## config.mk

```make
export PLATFORM = ihp-sg13g2
export DESIGN_NAME = flight_mode_ctrl
export DESIGN_NICKNAME = d
export VERILOG_FILES = /design/src/rtl/flight_pkg.sv /design/src/rtl/cycle_timer.sv /design/src/rtl/flight_mode_ctrl.sv
export SDC_FILE = /design/constraint.sdc
export NUM_CORES = 1
export LEC_CHECK = 0
export BUFFER_PORTS_ARGS = -buffer_cell sg13g2_buf_2
export CAP_MARGIN = 20
export CORE_AREA = 20 20 83 86
export DETAILED_ROUTE_END_ITERATION = 16
export DIE_AREA = 0 0 103 106
export PLACE_DENSITY = 0.8
export SLEW_MARGIN = 40
export SYNTH_ARGS = -nofsm -noshare
export SYNTH_HDL_FRONTEND = slang
export SYNTH_SLANG_ARGS = --single-unit
```

## constraint.sdc

```tcl
create_clock -name clk -period 2.2 [get_ports clk]
set_clock_uncertainty 0.2 [all_clocks]
set_input_delay 0.33 -clock clk [delete_from_list [all_inputs] [get_ports clk]]
set_output_delay 0.33 -clock clk [all_outputs]
set_load 0.02 [all_outputs]
```

## src/rtl/flight_pkg.sv

```systemverilog
// Shared command codes, one-hot selector constants and state encodings for
// the flight-mode command sequencer.
package flight_pkg;

  localparam logic [2:0] CMD_NOP     = 3'b000;
  localparam logic [2:0] CMD_ATTACK  = 3'b001;
  localparam logic [2:0] CMD_DEFENSE = 3'b010;
  localparam logic [2:0] CMD_STEALTH = 3'b011;
  localparam logic [2:0] CMD_WARP    = 3'b100;
  localparam logic [2:0] CMD_HALT    = 3'b101;

  localparam logic [3:0] MODE_RESET   = 4'b0001;
  localparam logic [3:0] MODE_ATTACK  = 4'b0010;
  localparam logic [3:0] MODE_DEFENSE = 4'b0100;
  localparam logic [3:0] MODE_STEALTH = 4'b1000;

  localparam logic [3:0] POS_ZERO   = 4'b0001;
  localparam logic [3:0] POS_NORMAL = 4'b0010;
  localparam logic [3:0] POS_JUMP   = 4'b0100;

  typedef enum logic [1:0] {
    ST_IDLE,
    ST_ATTACK,
    ST_DEFENSE,
    ST_STEALTH
  } mode_state_t;

  typedef enum logic [1:0] {
    WS_NONE,
    WS_CHARGE,
    WS_JUMP,
    WS_COOLDOWN
  } warp_state_t;

  function automatic logic [3:0] mode_onehot(input mode_state_t s);
    case (s)
      ST_ATTACK:  return MODE_ATTACK;
      ST_DEFENSE: return MODE_DEFENSE;
      ST_STEALTH: return MODE_STEALTH;
      default:    return MODE_RESET;
    endcase
  endfunction

  // IDLE forces zero position; the jump selector only exists for the JUMP cycle.
  function automatic logic [3:0] pos_onehot(input mode_state_t m, input warp_state_t w);
    if (m == ST_IDLE)      return POS_ZERO;
    else if (w == WS_JUMP) return POS_JUMP;
    else                   return POS_NORMAL;
  endfunction

endpackage

```

## src/rtl/cycle_timer.sv

```systemverilog
// Loadable down-counter; done is high while the count sits at zero.
module cycle_timer #(
  parameter int WIDTH = 8
) (
  input  logic             clk,
  input  logic             rst_n,
  input  logic             load,
  input  logic [WIDTH-1:0] load_value,
  input  logic             en,
  output logic             done
);

  logic [WIDTH-1:0] count;

  assign done = (count == '0);

  // NOTE: sequential state is written with non-blocking assignments only, so
  // every flop samples pre-edge values regardless of process ordering.
  always_ff @(posedge clk or negedge rst_n) begin
    if (!rst_n) begin
      count <= '0;
    end else if (load) begin
      count <= load_value;
    end else if (en && !done) begin
      count <= count - 1'b1;
    end
  end

endmodule

```

## src/rtl/flight_mode_ctrl.sv

```systemverilog
// Pilot command sequencer: mode FSM, warp charge/jump/cooldown FSM and the
// stealth time limit, driving registered one-hot velocity/position selectors.
module flight_mode_ctrl
  import flight_pkg::*;
#(
  parameter int WARP_CHARGE   = 8,
  parameter int WARP_COOLDOWN = 16,
  parameter int STEALTH_MAX   = 32
) (
  input  logic       clk,
  input  logic       rst_n,
  input  logic       cmd_valid,
  input  logic [2:0] cmd_code,
  output logic       cmd_ready,
  output logic [3:0] mode_sel,
  output logic [3:0] pos_sel,
  output logic       warp_busy,
  output logic       cmd_err
);

  localparam int WARP_MAX = (WARP_COOLDOWN > WARP_CHARGE) ? WARP_COOLDOWN : WARP_CHARGE;
  localparam int WW       = $clog2(WARP_MAX + 1);
  localparam int SW       = $clog2(STEALTH_MAX + 1);

  mode_state_t mode_q, mode_d;
  warp_state_t warp_q, warp_d;

  logic          accept;
  logic          cmd_taken;
  logic          err_d;
  logic          wt_load, wt_en, wt_done;
  logic [WW-1:0] wt_value;
  logic          st_load, st_en, st_done;
  logic [SW-1:0] st_value;

  assign accept = cmd_valid && cmd_ready;

  cycle_timer #(.WIDTH(WW)) u_warp_timer (
    .clk        (clk),
    .rst_n      (rst_n),
    .load       (wt_load),
    .load_value (wt_value),
    .en         (wt_en),
    .done       (wt_done)
  );

  cycle_timer #(.WIDTH(SW)) u_stealth_timer (
    .clk        (clk),
    .rst_n      (rst_n),
    .load       (st_load),
    .load_value (st_value),
    .en         (st_en),
    .done       (st_done)
  );

  // NOTE: every signal written here gets a default first; a path that skips
  // an assignment would otherwise infer a latch.
  always_comb begin
    mode_d    = mode_q;
    warp_d    = warp_q;
    err_d     = 1'b0;
    cmd_taken = 1'b0;
    wt_load   = 1'b0;
    wt_value  = '0;
    wt_en     = 1'b0;
    st_load   = 1'b0;
    st_value  = '0;
    st_en     = 1'b0;

    // Warp sequencing runs on its own; commands below may override it.
    case (warp_q)
      WS_CHARGE: begin
        if (wt_done) warp_d = WS_JUMP;
        else         wt_en  = 1'b1;
      end
      WS_JUMP: begin
        warp_d   = WS_COOLDOWN;
        wt_load  = 1'b1;
        wt_value = WW'(WARP_COOLDOWN - 1);
      end
      WS_COOLDOWN: begin
        if (wt_done) warp_d = WS_NONE;
        else         wt_en  = 1'b1;
      end
      default: ;
    endcase

    if (accept) begin
      case (cmd_code)
        CMD_NOP: ;
        CMD_ATTACK: begin
          mode_d    = ST_ATTACK;
          cmd_taken = 1'b1;
        end
        CMD_DEFENSE: begin
          mode_d    = ST_DEFENSE;
          cmd_taken = 1'b1;
        end
        CMD_STEALTH: begin
          mode_d    = ST_STEALTH;
          cmd_taken = 1'b1;
          st_load   = 1'b1;
          st_value  = SW'(STEALTH_MAX - 1);
        end
        CMD_WARP: begin
          // Only NONE or COOLDOWN can be seen here: ready is low otherwise.
          if (mode_q == ST_IDLE || warp_q == WS_COOLDOWN) begin
            err_d = 1'b1;
          end else begin
            warp_d    = WS_CHARGE;
            cmd_taken = 1'b1;
            wt_load   = 1'b1;
            wt_value  = WW'(WARP_CHARGE - 1);
          end
        end
        CMD_HALT: begin
          mode_d    = ST_IDLE;
          warp_d    = WS_NONE;
          cmd_taken = 1'b1;
        end
        default: err_d = 1'b1;
      endcase
    end

    // Stealth limit: a real command wins; NOP, errors and stalled cycles do not.
    if (mode_q == ST_STEALTH && !st_load) begin
      if (st_done && !cmd_taken) begin
        mode_d = ST_DEFENSE;
      end else if (warp_q != WS_CHARGE && warp_q != WS_JUMP) begin
        st_en = 1'b1;
      end
    end

    if (mode_d != ST_STEALTH) begin
      st_load  = 1'b1;
      st_value = '0;
    end
  end

  always_ff @(posedge clk or negedge rst_n) begin
    if (!rst_n) begin
      mode_q    <= ST_IDLE;
      warp_q    <= WS_NONE;
      mode_sel  <= MODE_RESET;
      pos_sel   <= POS_ZERO;
      cmd_ready <= 1'b1;
      warp_busy <= 1'b0;
      cmd_err   <= 1'b0;
    end else begin
      mode_q    <= mode_d;
      warp_q    <= warp_d;
      mode_sel  <= mode_onehot(mode_d);
      pos_sel   <= pos_onehot(mode_d, warp_d);
      cmd_ready <= (warp_d != WS_CHARGE) && (warp_d != WS_JUMP);
      warp_busy <= (warp_d != WS_NONE);
      cmd_err   <= err_d;
    end
  end

endmodule

```

Yosys cells after proc, flatten, opt, wreduce, memory -nomap -nowiden

Index checks and enable logic that the tools add are counted.

Register bits after elaboration: 26
Word-level logic and storage cells: 94
Bits of input ports: 6
Output and inout bits: 11

Eq/ne operators: 18
Multiplexer cells: 42
Reductions and logical operators: 23
Add/sub/neg operators: 2

Operator list:

| operator                                                                 | number |
|---|---|
| 5-bit two-way mux                                                        | 7 |
| 6-bit two-way mux                                                        | 3 |
| 1-bit two-way mux                                                        | 16 |
| 2-bit two-way mux                                                        | 7 |
| 2-bit == test (second input constant)                                    | 6 |
| 4-bit case mux with 3 select lines                                       | 1 |
| 2-bit case mux with 4 select lines                                       | 1 |
| 1-bit logical AND                                                        | 7 |
| 3-bit by 2-bit == test with 1-bit output (second input constant)         | 2 |
| 3-bit == test (second input constant)                                    | 2 |
| 6-bit zero test                                                          | 1 |
| 3-bit two-way mux                                                        | 2 |
| 2-bit inequality test (second input constant)                            | 3 |
| 2-bit case mux with 3 select lines                                       | 1 |
| 2-bit nonzero test                                                       | 3 |
| 6-bit by 1-bit subtractor with 6-bit output (second input constant)      | 1 |
| 5-bit zero test                                                          | 1 |
| 5-bit OR reduction                                                       | 1 |
| 5-bit by 1-bit subtractor with 5-bit output (second input constant)      | 1 |
| 2-bit by 1-bit == test with 1-bit output (second input constant)         | 2 |
| 1-bit zero test                                                          | 4 |
| 2-bit zero test                                                          | 2 |
| 4-bit two-way mux                                                        | 1 |
| 2-bit by 1-bit inequality test with 1-bit output (second input constant) | 2 |
| 7 further kinds                                                          | 8 |

Longest topological paths before layout

Gate-level depths: netlist of the first run.

Depth after elaboration: 12
Depth in mapped cells: 6

By module

Synthesis of the first run repeated with hierarchy kept, for this count alone.

Cells, all modules: 163
Area, all modules: 2545.4 um^2

By module, submodules not included:

| module                         | times used | cells each | seq. area each (um^2) | area each (um^2) |
|---|---|---|---|---|
| flight_mode_ctrl               | 1          | 82         | 636.9                 | 1300.8 |
| cycle_timer at u_stealth_timer | 1          | 45         | 293.9                 | 691.2 |
| cycle_timer at u_warp_timer    | 1          | 36         | 244.9                 | 553.4 |

Worst setup path after synthesis of the first run

Ideal clock, no wire load.

Path kind: input to register
Start point: in cmd_valid
End point: reg u_stealth_timer.count[5]
Slack: 0.843 ns
Data arrival time: 1.037 ns
Cell stages on the path: 5
Path through: nor2b_2 and4_1 a221oi_1 nor3_2 and4_1

Word-level cells in the longest chain between the ends: 9
Elaborated cells on any way between the ends: 17
Classes of those cells: 1 x eq/ne; 9 x mux; 7 x reduce/logical

Ends and longest elaborated chain:

| element                                                 | line                    | text |
|---|---|---|
| from (decl)                                             | flight_mode_ctrl.sv:12  | `input logic cmd_valid,` |
| 1-bit logical AND (*)                                   | flight_mode_ctrl.sv:36  | `assign accept = cmd_valid && cmd_ready;` |
| 1-bit two-way mux                                       | flight_mode_ctrl.sv:88  | `if (accept) begin` |
| 1-bit zero test                                         | flight_mode_ctrl.sv:127 | `if (st_done && !cmd_taken) begin` |
| 1-bit logical AND                                       | flight_mode_ctrl.sv:127 |  |
| 2-bit two-way mux                                       | flight_mode_ctrl.sv:127 |  |
| 2-bit two-way mux                                       | flight_mode_ctrl.sv:126 | `if (mode_q == ST_STEALTH && !st_load) begin` |
| 2-bit inequality test                                   | flight_mode_ctrl.sv:134 | `if (mode_d != ST_STEALTH) begin` |
| 1-bit two-way mux                                       | flight_mode_ctrl.sv:134 |  |
| 6-bit two-way mux or 2-bit nonzero test (tied branches) | --                      |  |
| to (signal assigned)                                    | cycle_timer.sv:23       | `count <= load_value;` |
| to (signal assigned)                                    | cycle_timer.sv:25       | `count <= count - 1'b1;` |
| to (decl)                                               | cycle_timer.sv:13       | `logic [WIDTH-1:0] count;` |

Every way passes the cells marked *; elsewhere a longest branch is shown, timed or not.
A chain may end at the register's enable or synchronous reset.

Final worst setup path of the first run

Start point: reg u_warp_timer.count[0]
End point: reg cmd_ready

Word-level cells in the longest chain between the ends: 8
Elaborated cells on any way between the ends: 10
Classes of those cells: 2 x eq/ne; 6 x mux; 2 x reduce/logical

Ends and longest elaborated chain:

| element                                                                                   | line                                           | text |
|---|---|---|
| from (decl)                                                                               | cycle_timer.sv:13                              |  |
| from (signal assigned)                                                                    | cycle_timer.sv:23                              |  |
| from (signal assigned)                                                                    | cycle_timer.sv:25                              |  |
| 5-bit zero test (*)                                                                       | cycle_timer.sv:15                              | `assign done = (count == '0);` |
| 2-bit two-way mux (on tied branches)                                                      | flight_mode_ctrl.sv:82, flight_mode_ctrl.sv:73 |  |
| 2-bit case mux with 3 select lines (*)                                                    | flight_mode_ctrl.sv:71                         | `case (warp_q)` |
| 2-bit two-way mux                                                                         | flight_mode_ctrl.sv:107                        | `if (mode_q == ST_IDLE \|\| warp_q == WS_COOLDOWN) begin` |
| 2-bit case mux with 2 select lines                                                        | flight_mode_ctrl.sv:89                         | `case (cmd_code)` |
| 2-bit two-way mux (*)                                                                     | flight_mode_ctrl.sv:88                         |  |
| net warp_d[1]                                                                             | flight_mode_ctrl.sv:26                         | `warp_state_t warp_q, warp_d;` |
| 2-bit by 1-bit inequality test with 1-bit output or 2-bit inequality test (tied branches) | flight_mode_ctrl.sv:154                        | `cmd_ready <= (warp_d != WS_CHARGE) && (warp_d != WS_JUMP);` |
| 1-bit logical AND (*)                                                                     | flight_mode_ctrl.sv:154                        |  |
| to (signal assigned)                                                                      | flight_mode_ctrl.sv:154                        |  |
| to (decl)                                                                                 | flight_mode_ctrl.sv:14                         | `output logic cmd_ready,` |

Mark *: on every way through the listed nets, which the timed path passes. The rest lies on a longest branch.

==> results.cfg, run 1 <==
[pwr]
p_leak_nw = 98.79
switchingPower_w = 0.0003242
power_density_nw_per_um2 = 527.1
ir_drop_v = 0.004602
p_int_w = 0.0009220
p_comb_frac = 0.245
netSwitchingFraction = 0.2601
p_clk_frac = 0.105
seq_power_share = 0.650

[synth]
yosys.area_share.xor_xnor = 0.02669
synth_comb_area_leader = simple AND/OR/NAND/NOR gates
synthesis.area_sq_um = 2175
yosysSeqAreaShare = 0.5405
synthSimpleGateAreaFrac = 0.2577
synth-compound-area-share = 0.1292
syn_inst = 125
avgSynthCellArea_sq_um = 17.40
synth.area.mux_share = 0.008341
synth_cell_types = 30
yosys_warnings = 1
synth_seq_cells = 24
syn_nets = 131

[timing]
fin_crit_ns = 1.388
worst_slack_ns = 0.8121
worstMarginPinSlew_ns = 0.3004
finalSetupTns_ns = 0
fmax_ghz = 0.7205
relSlewSlack = 0.8802
drv_fanout = 0
drv_slew = 0
setup_viol = 0
hold_viol = 0
fin_crit_sh = 0.6308
grt_setup_unrepaired = false

[critical_path]
cp_max_fo = 6
required_ns = 2.07
max_stage_delay_ns = 0.24
critPathKind = reg2reg
crit_arrival_ns = 1.25
r2r_start = u_warp_timer.count[0]
cp_slowest_cell = dfrbpq_1
crit_start = u_warp_timer.count[0]
cp_cell_sequence = nor4_2 > nand3_1 > xor2_1 > a21oi_1 > xnor2_1
end_kind = flip-flop
setup.worst_path.start_class = flip-flop

[clocking]
ctsHoldBuffers = 0
cts_root_buf = buf_2
clk_pin_slew_ns = 0.06
cts_resized = 0
clock-sinks = 24
clock_latency_ns = 0.20
cts_tree = done
post-cts-setup-buffers = 0
cts_max_path_buffers = 2
h-tree-depth = 2
cts_made_buffers = 5

[drt]
routed_via_density = 6.041
wl_per_cell_um = 21.73
wl_mm = 3.172
first_pass_iters = 4
drc = 0
dr.first_iter.drc_count = 26
ant_nets = 0
vias = 882

[final_layout]
drive_above_1_share = 0.1781
syn2layout_area_growth_pct = 8.674
antenna_cells = 0
regArea_sq_um = 1176
fillers = 196
fin_area_sq_um = 2364
nNetsFinal = 154
multi_input_area_sq_um = 918.1

[grt]
first_global_vias = 877
grt.total_usage = 0.04518
grt_max_degree = 9
antenna_found_initial = 0
grt_first_pass_wirelength_mm = 5.176
grt-ovfl-total = 0

[place]
hpwlAfterDp_mm = 2.450
pre_cts_slack_ns = 0.6589
port-buffer-count = 15
place_area_sq_um = 2319
place_congestion = 0.5187

[die]
chipWidth_um = 103
ios = 17
num_rows = 16
initial_core_util = 0.5764
coreArea_sq_um = 3774
nWellTaps = 0
dieArea_sq_um = 10920
die_y_um = 106

[run_status]
status = completed

[flow_run]
cap_violations = 0

[min_path]
hold_class = in2async
[Yosys cell counts (all sizes together)]
master	count	share of area
nor2	7	0.023
a221oi	1	0.0067
nor2b	5	0.024
xnor2	3	0.020
and2	3	0.013
nand3	3	0.013
nand2	8	0.027
buf	2	0.0067
or3	2	0.012
o21ai	7	0.029
dfrbpq	24	0.54
a22oi	2	0.010
a21o	10	0.058
inv	11	0.028
a21oi	6	0.025
and4	2	0.013
nand4	3	0.015
tielo	1	0.0033
or2	3	0.013
xor2	1	0.0067
nand2b	6	0.025
nor3	7	0.033
mux2	1	0.0083
nor4	4	0.030
nand3b	2	0.012
and3	1	0.0058
[flip-flops by register name, summed over array words and instances (netlist names)]
name and count:
pos_sel 3, u_stealth_timer.count 6, warp_q 2, cmd_err 1, mode_sel 3, u_warp_timer.count 5
warp_busy 1, mode_q 2, cmd_ready 1
[logic make-up after synthesis]
logic type | count (synthesis)
compound gates | 26
xor+xnor | 4
buf+inv | 13
flops | 24
mux | 1
other cells | 1
simple gates | 56
[per-stage QoR]
step	total power (W)	hold slack [ns]	util	std cells
4_1_cts	0.001253	0.09397	0.6264	146
6_report	0.001246	0.1040	0.6264	146
5_1_grt	0.001307	0.07434	0.6264	146
3_5_place_dp	0.001129	0.1254	0.6144	141
2_1_floorplan	0.001023	0.1013	-	125
3_3_place_gp	0.001119	0.1187	0.6144	141
[cell type report]
class                      count  share of cell area
sequential                    24              0.4973
multi-input combinational     87              0.3883
timing repair buffer          18             0.06677
inverter                      11             0.02533
clock buffer                   5             0.01919
tie                            1            0.003070
[power groups by stage]
stage / logic [W] / clock network, W / registers, W
3_5_place_dp: 0.000308 / 0 / 0.000821
2_1_floorplan: 0.000195 / 0 / 0.000828
5_1_grt: 0.000340 / 0.000148 / 0.000820
4_1_cts: 0.000309 / 0.000134 / 0.000810
6_report: 0.000306 / 0.000131 / 0.000809
3_3_place_gp: 0.000300 / 0 / 0.000819
[metal layers]
layer | part of all wire | wire [um] | vias up | track usage
Metal4 | 0.027 | 86 | 0 | 0
Metal2 | 0.53 | 1674 | 370 | 0.1200
Metal1 | - | - | 494 | -
Metal5 | 0 | 0 | - | 0
Metal3 | 0.45 | 1412 | 18 | 0.06847
[worst max-delay path: cells and delay by family (launching register included)]
| family | cells | cell delay [ns] |
|---|---|---|
| xor gates and xnor gates | 2 | 0.27 |
| and+or+nand+nor | 2 | 0.37 |
| DFF | 1 | 0.24 |
| AOI/OAI and AO/OA | 1 | 0.19 |
[placed cells by master, fill, tap and decap left out, drive strengths merged]
cell type,synthesis,routed
a21oi,6,6
nand3,3,3
or3,2,2
nand2b,6,6
nand2,8,8
a221oi,1,1
nor2,7,7
o21ai,7,7
dfrbpq,24,24
and4,2,2
nor3,7,7
nand4,3,3
buf,2,23
mux2,1,1
a22oi,2,2
xnor2,3,3
and3,1,1
nor4,4,4
a21o,10,10
or2,3,3
nor2b,5,5
and2,3,3
tielo,1,1
inv,11,11
nand3b,2,2
xor2,1,1
[path summary, 6_finish.rpt]
| kind | slack (ns) | cells after the start | endpoint |
|---|---|---|---|
| max | 0.81 | 5 | cmd_ready |
| min | 0.10 | 1 | mode_sel[1] |
| max reg2reg | 0.81 | 5 | cmd_ready |
| min reg2reg | 0.14 | 1 | u_stealth_timer.count[5] |
| max in group asynchronous | 1.17 | 3 | u_warp_timer.count[1] |
| min in group clk | 0.12 | 3 | cmd_err |
Note: power is estimated with default switching activity, not from simulation.
==> run 2: changes to the inputs <==
- CORE_AREA: 20 20 83 86 -> default
- CORE_MARGIN: default -> 20
- CORE_UTILIZATION: default -> 56
- DIE_AREA: 0 0 103 106 -> default
- clock period: 2.2 -> 1.4 ns (I/O delays scaled with it)
==> run 2 against run 1 <==
Against the previous run: register-to-register slack worse by 0.80 ns; final area up 7.9%; via count up 12%; first-iteration DRC count up 130%; flip-flop and latch count unchanged; clock power up 60%; sequential share of layout area down 3.4 points; global-route usage up 0.60 points; highest routed layer unchanged.
==> results.cfg, run 2 (same netlist as run 1, synthesis figures left out) <==
[run_status]
status = completed

[drt]
vias = 987
ant_nets = 0
dr_wl_metal4_um = 70
drc = 0
metal2_length_mm = 1.935
routed-wl-metal3_mm = 1.567
wl_mm = 3.573
top_layer_used = Metal4
routed_via_density = 5.982
wl_per_cell_um = 21.65
dr.first_iter.drc_count = 59
first_pass_iters = 4

[clocking]
clk_pin_slew_ns = 0.08
cts_max_path_buffers = 2
clock-sinks = 24
cts_root_buf = buf_2
clock_latency_ns = 0.21
cts_made_buffers = 5
cts_tree = done
h-tree-depth = 2

[die]
die_y_um = 102.3
chipWidth_um = 102.3
dieArea_sq_um = 10470
initial_core_util = 0.6196
ios = 17
nWellTaps = 0
num_rows = 15
coreArea_sq_um = 3511

[pwr]
ir_drop_v = 0.01087
seq_power_share = 0.614
p_leak_nw = 73.73
netSwitchingFraction = 0.2650
p_int_w = 0.001506
switchingPower_w = 0.0005430
p_clk_frac = 0.102
power_density_nw_per_um2 = 803.2
p_comb_frac = 0.284

[timing]
setup_viol = 0
fin_crit_sh = 0.9918
hold_viol = 0
fin_crit_ns = 1.389
drv_slew = 0
worst_slack_ns = 0.01147
drv_fanout = 0
grt_setup_unrepaired = true
relSlewSlack = 0.9146
fmax_ghz = 0.7202
worstMarginPinSlew_ns = 0.2141

[critical_path]
required_ns = 1.31
cp_max_fo = 3
crit_arrival_ns = 1.30
critPathKind = reg2reg
end_kind = flip-flop
r2r_setup_slack_ns = 0.01
setup.worst_path.start_class = flip-flop

[grt]
grt_first_pass_wirelength_mm = 5.652
grt.total_usage = 0.05121
grt_max_degree = 9
antenna_found_initial = 0
grt-ovfl-total = 0
first_global_vias = 980

[place]
place_congestion = 0.5209
hpwlAfterDp_mm = 2.758
port-buffer-count = 15
pre_cts_slack_ns = -0.03203
placed_cells = 152

[final_layout]
layout_common_cells = buf_2, dfrbpq_1, buf_1
largest_reg_flops = 6
syn2layout_area_growth_pct = 17.26
drive_above_1_share = 0.2182
fin_cells = 165
reg_top3 = u_stealth_timer.count (6), u_warp_timer.count (5)
layout_commonest_cell = buf_2
top_register = u_stealth_timer.count
antenna_cells = 0
nNetsFinal = 173
final_util = 0.7266

[min_path]
hold_class = in2async

[flow_run]
cap_violations = 0
==> run 2: cell types whose count changed in the layout (fill, tap and decap cells not counted), moves of 2 or more <==
cell / before / now
dfrbpq_2: 0 / 4
nor2_1: 7 / 5
dfrbpq_1: 24 / 20
nor2_2: 0 / 2
dlygate4sd3_1: 0 / 2
buf_1: 3 / 19
==> run 2: final timing paths <==
kind	endpoint	from	cells past startpoint
setup / recovery	mode_sel[1]	u_stealth_timer.count[2]	7
hold reg to reg	u_stealth_timer.count[5]	u_stealth_timer.count[5]	1
max in group asynchronous	cmd_ready	rst_n	2
hold / removal	mode_sel[2]	rst_n	1
min in group clk	cmd_err	cmd_code[1]	3
setup reg to reg	mode_sel[1]	u_stealth_timer.count[2]	7
==> run 2: repair_timing <==
item,4_1_cts,5_1_grt
hold buffers,1,1
endpoints found under the hold margin,1,1
setup buffers,0,6
setup endpoints to repair,1,11
pin swaps,1,7
resized for setup,0,10
==> run 2: power by group through the flow <==
stage	registers (W)	logic, W	clock network, W
after floorplan	0.00130	0.000307	0
after global placement	0.00127	0.000514	0
after detailed placement	0.00127	0.000531	0
after CTS	0.00125	0.000536	0.000215
after global routing	0.00127	0.000643	0.000243
final	0.00126	0.000583	0.000209
==> run 2: routing by layer <==
layer	GRT usage	vias up
Metal1	-	531
Metal2	0.1260	438
Metal3	0.08413	18
Metal4	0	0
Metal5	0	-
==> run 2: area by class of cell <==
type	count	area, sq um
fill	157	959.8
clock buffer	5	45.36
timing repair buffer	37	315.7
sequential	24	1183
tie	1	7.258
inverter	11	61.69
multi-input combinational	87	938.0
==> run 2: critical path, stage by stage (launching register included) <==
cell	delay (ns)
dfrbpq_2	0.21
nor4_2	0.16
nand4_1	0.16
a221oi_1	0.18
buf_2	0.14
or2_1	0.11
buf_1	0.10
nor2_2	0.03
==> run 2: metrics by stage <==
step                      instance area (sq um)  TNS [ns]  total power (W)  hold WS (ns)
after floorplan                            2175         0         0.001608       0.09720
after global placement                     2399         0         0.001782        0.1231
after detailed placement                   2399  -0.03203         0.001804        0.1291
after CTS                                  2460         0         0.002005       0.02637
after global routing                       2551   -0.1009         0.002156       0.01705
final                                      2551         0         0.002049       0.03173
==> run 3: changes to the inputs <==
- CORE_UTILIZATION: 56 -> 51
- PLACE_DENSITY: 0.8 -> 0.77
- clock period: 1.4 -> 1.1 ns (I/O delays scaled with it)
==> run 3 against run 2 <==
Against the previous run: the flow now finishes with violations (negative setup slack); clock power increased by 47%; cell count increased by 22%; sequential power increased by 26%; register-to-register slack got worse by 0.27 ns; combinational power increased by 59%; sequential share of layout area decreased by 4.9 points; routed wire length increased by 13%; count of clock-buffer cells in the layout increased by 3; global-route usage increased by 0.35 points; largest power group unchanged; critical path type unchanged.
==> results.cfg, run 3 (same netlist as run 1, synthesis figures left out) <==
[run_status]
status = finished with violations
violations = negative setup slack

[drt]
drc = 0
vias = 1138
ant_nets = 0
first_pass_iters = 4
routed_via_density = 5.634
wl_mm = 4.038
wl_per_cell_um = 19.99
dr.first_iter.drc_count = 86

[final_layout]
antenna_cells = 0
largest_reg_flops = 6
drive_above_1_share = 0.2525
layout_common_cells = buf_1, buf_2, dfrbpq_1
top_register = u_stealth_timer.count
reg_top3 = u_stealth_timer.count (6), u_warp_timer.count (5)
nNetsFinal = 207
syn2layout_area_growth_pct = 32.19
layout_commonest_cell = buf_1

[critical_path]
r2r_start = u_stealth_timer.count[2]
crit_start = u_stealth_timer.count[2]
required_ns = 0.99
r2r_setup_slack_ns = -0.26
setup.worst_path.start_class = flip-flop
end_kind = flip-flop
crit_arrival_ns = 1.25
critPathKind = reg2reg
cp_max_fo = 3

[grt]
grt.busiest_layer = Metal2
metal4_usage = 0
metal3_usage = 0.08898
grt_max_degree = 9
antenna_found_initial = 0
first_global_vias = 1135
grt.total_usage = 0.05475
grtUsagemetal2 = 0.1361
grt_first_pass_wirelength_mm = 6.544
grt-ovfl-total = 0

[die]
coreArea_sq_um = 3919
num_rows = 16
ios = 17
chipWidth_um = 105.3
dieArea_sq_um = 11090
nWellTaps = 0
initial_core_util = 0.5551
die_y_um = 105.3

[place]
hpwlAfterDp_mm = 3.023
port-buffer-count = 15
place_congestion = 0.5118

[flow_run]
cap_violations = 0

[pwr]
ir_drop_v = 0.009252
power_density_nw_per_um2 = 980.5
p_leak_nw = 81.50

[timing]
relSlewSlack = 0.9093
worstMarginPinSlew_ns = 0.2275
hold_viol = 0
grt_setup_unrepaired = true
fmax_ghz = 0.7377
fin_crit_ns = 1.356
hold_slack_ns = 0.004827
setup_viol = 21
worst_slack_ns = -0.2556
finalSetupTns_ns = -3.546
fin_crit_sh = 1.232
drv_slew = 0
drv_fanout = 0

[clocking]
clk_pin_slew_ns = 0.08
clock-sinks = 24
ctsHoldBuffers = 2
cts_tree = done
cts_made_buffers = 5
cts_max_path_buffers = 2
clock_latency_ns = 0.21
h-tree-depth = 2
cts_root_buf = buf_2

[min_path]
worstHoldStart = cmd_valid
hold_class = in2reg
[run 3: cell types whose count changed in the layout (fill, tap and decap cells not counted), sizes merged]
| cell | previous run | this run |
|---|---|---|
| buf | 40 | 77 |
[run 3: final timing paths]
path                                          to  cells past startpoint
max reg2reg                           pos_sel[2]                      6
min in group asynchronous            mode_sel[3]                      2
min                                      cmd_err                      4
max                                   pos_sel[2]                      6
max in group asynchronous  u_warp_timer.count[0]                      3
min reg2reg                u_warp_timer.count[4]                      3
[run 3: stage by stage]
stage / setup slack [ns] / util / cells / total power [W] / cell area, sq um
final: -0.2556 / 0.7338 / 202 / 0.002820 / 2876
after global routing: -0.3436 / 0.7338 / 202 / 0.002970 / 2876
after CTS: -0.2262 / 0.7185 / 197 / 0.002786 / 2816
after detailed placement: -0.2502 / 0.6755 / 183 / 0.002416 / 2647
after global placement: -0.1972 / 0.6755 / 183 / 0.002384 / 2647
after floorplan: -0.1364 / - / 125 / 0.002064 / 2195
[run 3: final cells by class]
| cell class | count | area [sq um] |
|---|---|---|
| Fill cell | 183 | 1043 |
| Timing Repair Buffer | 71 | 586.1 |
| Inverter | 11 | 61.69 |
| Clock buffer | 8 | 67.13 |
| Multi-Input combinational cell | 87 | 959.8 |
| Tie cell | 1 | 7.258 |
| Sequential cell | 24 | 1194 |
[run 3: repair_timing]
action,in CTS,in global routing
setup endpoints to repair,22,23
hold endpoints to repair,4,1
pin swaps,13,8
setup buffers,4,6
gates resized for setup,8,9
[run 3: critical path, stage by stage (launching register included)]
cell and delay, ns:
dfrbpq_2 0.20, nor4_2 0.17, nand4_1 0.19, a221oi_1 0.20
buf_1 0.12, o21ai_1 0.07, and3_1 0.09
[run 3: power by group]
group / switching [W] / total, W / internal [W]
Combinational: 0.000504 / 0.000926 / 0.000422
Clock: 0.000186 / 0.000307 / 0.000122
Sequential: 0.0000751 / 0.00159 / 0.00151
[run 3: metal layers]
| metal | up-vias | wire length [um] |
|---|---|---|
| Metal3 | 32 | 1799 |
| Metal4 | 0 | 166 |
| Metal1 | 604 | - |
| Metal5 | - | 0 |
| Metal2 | 502 | 2073 |
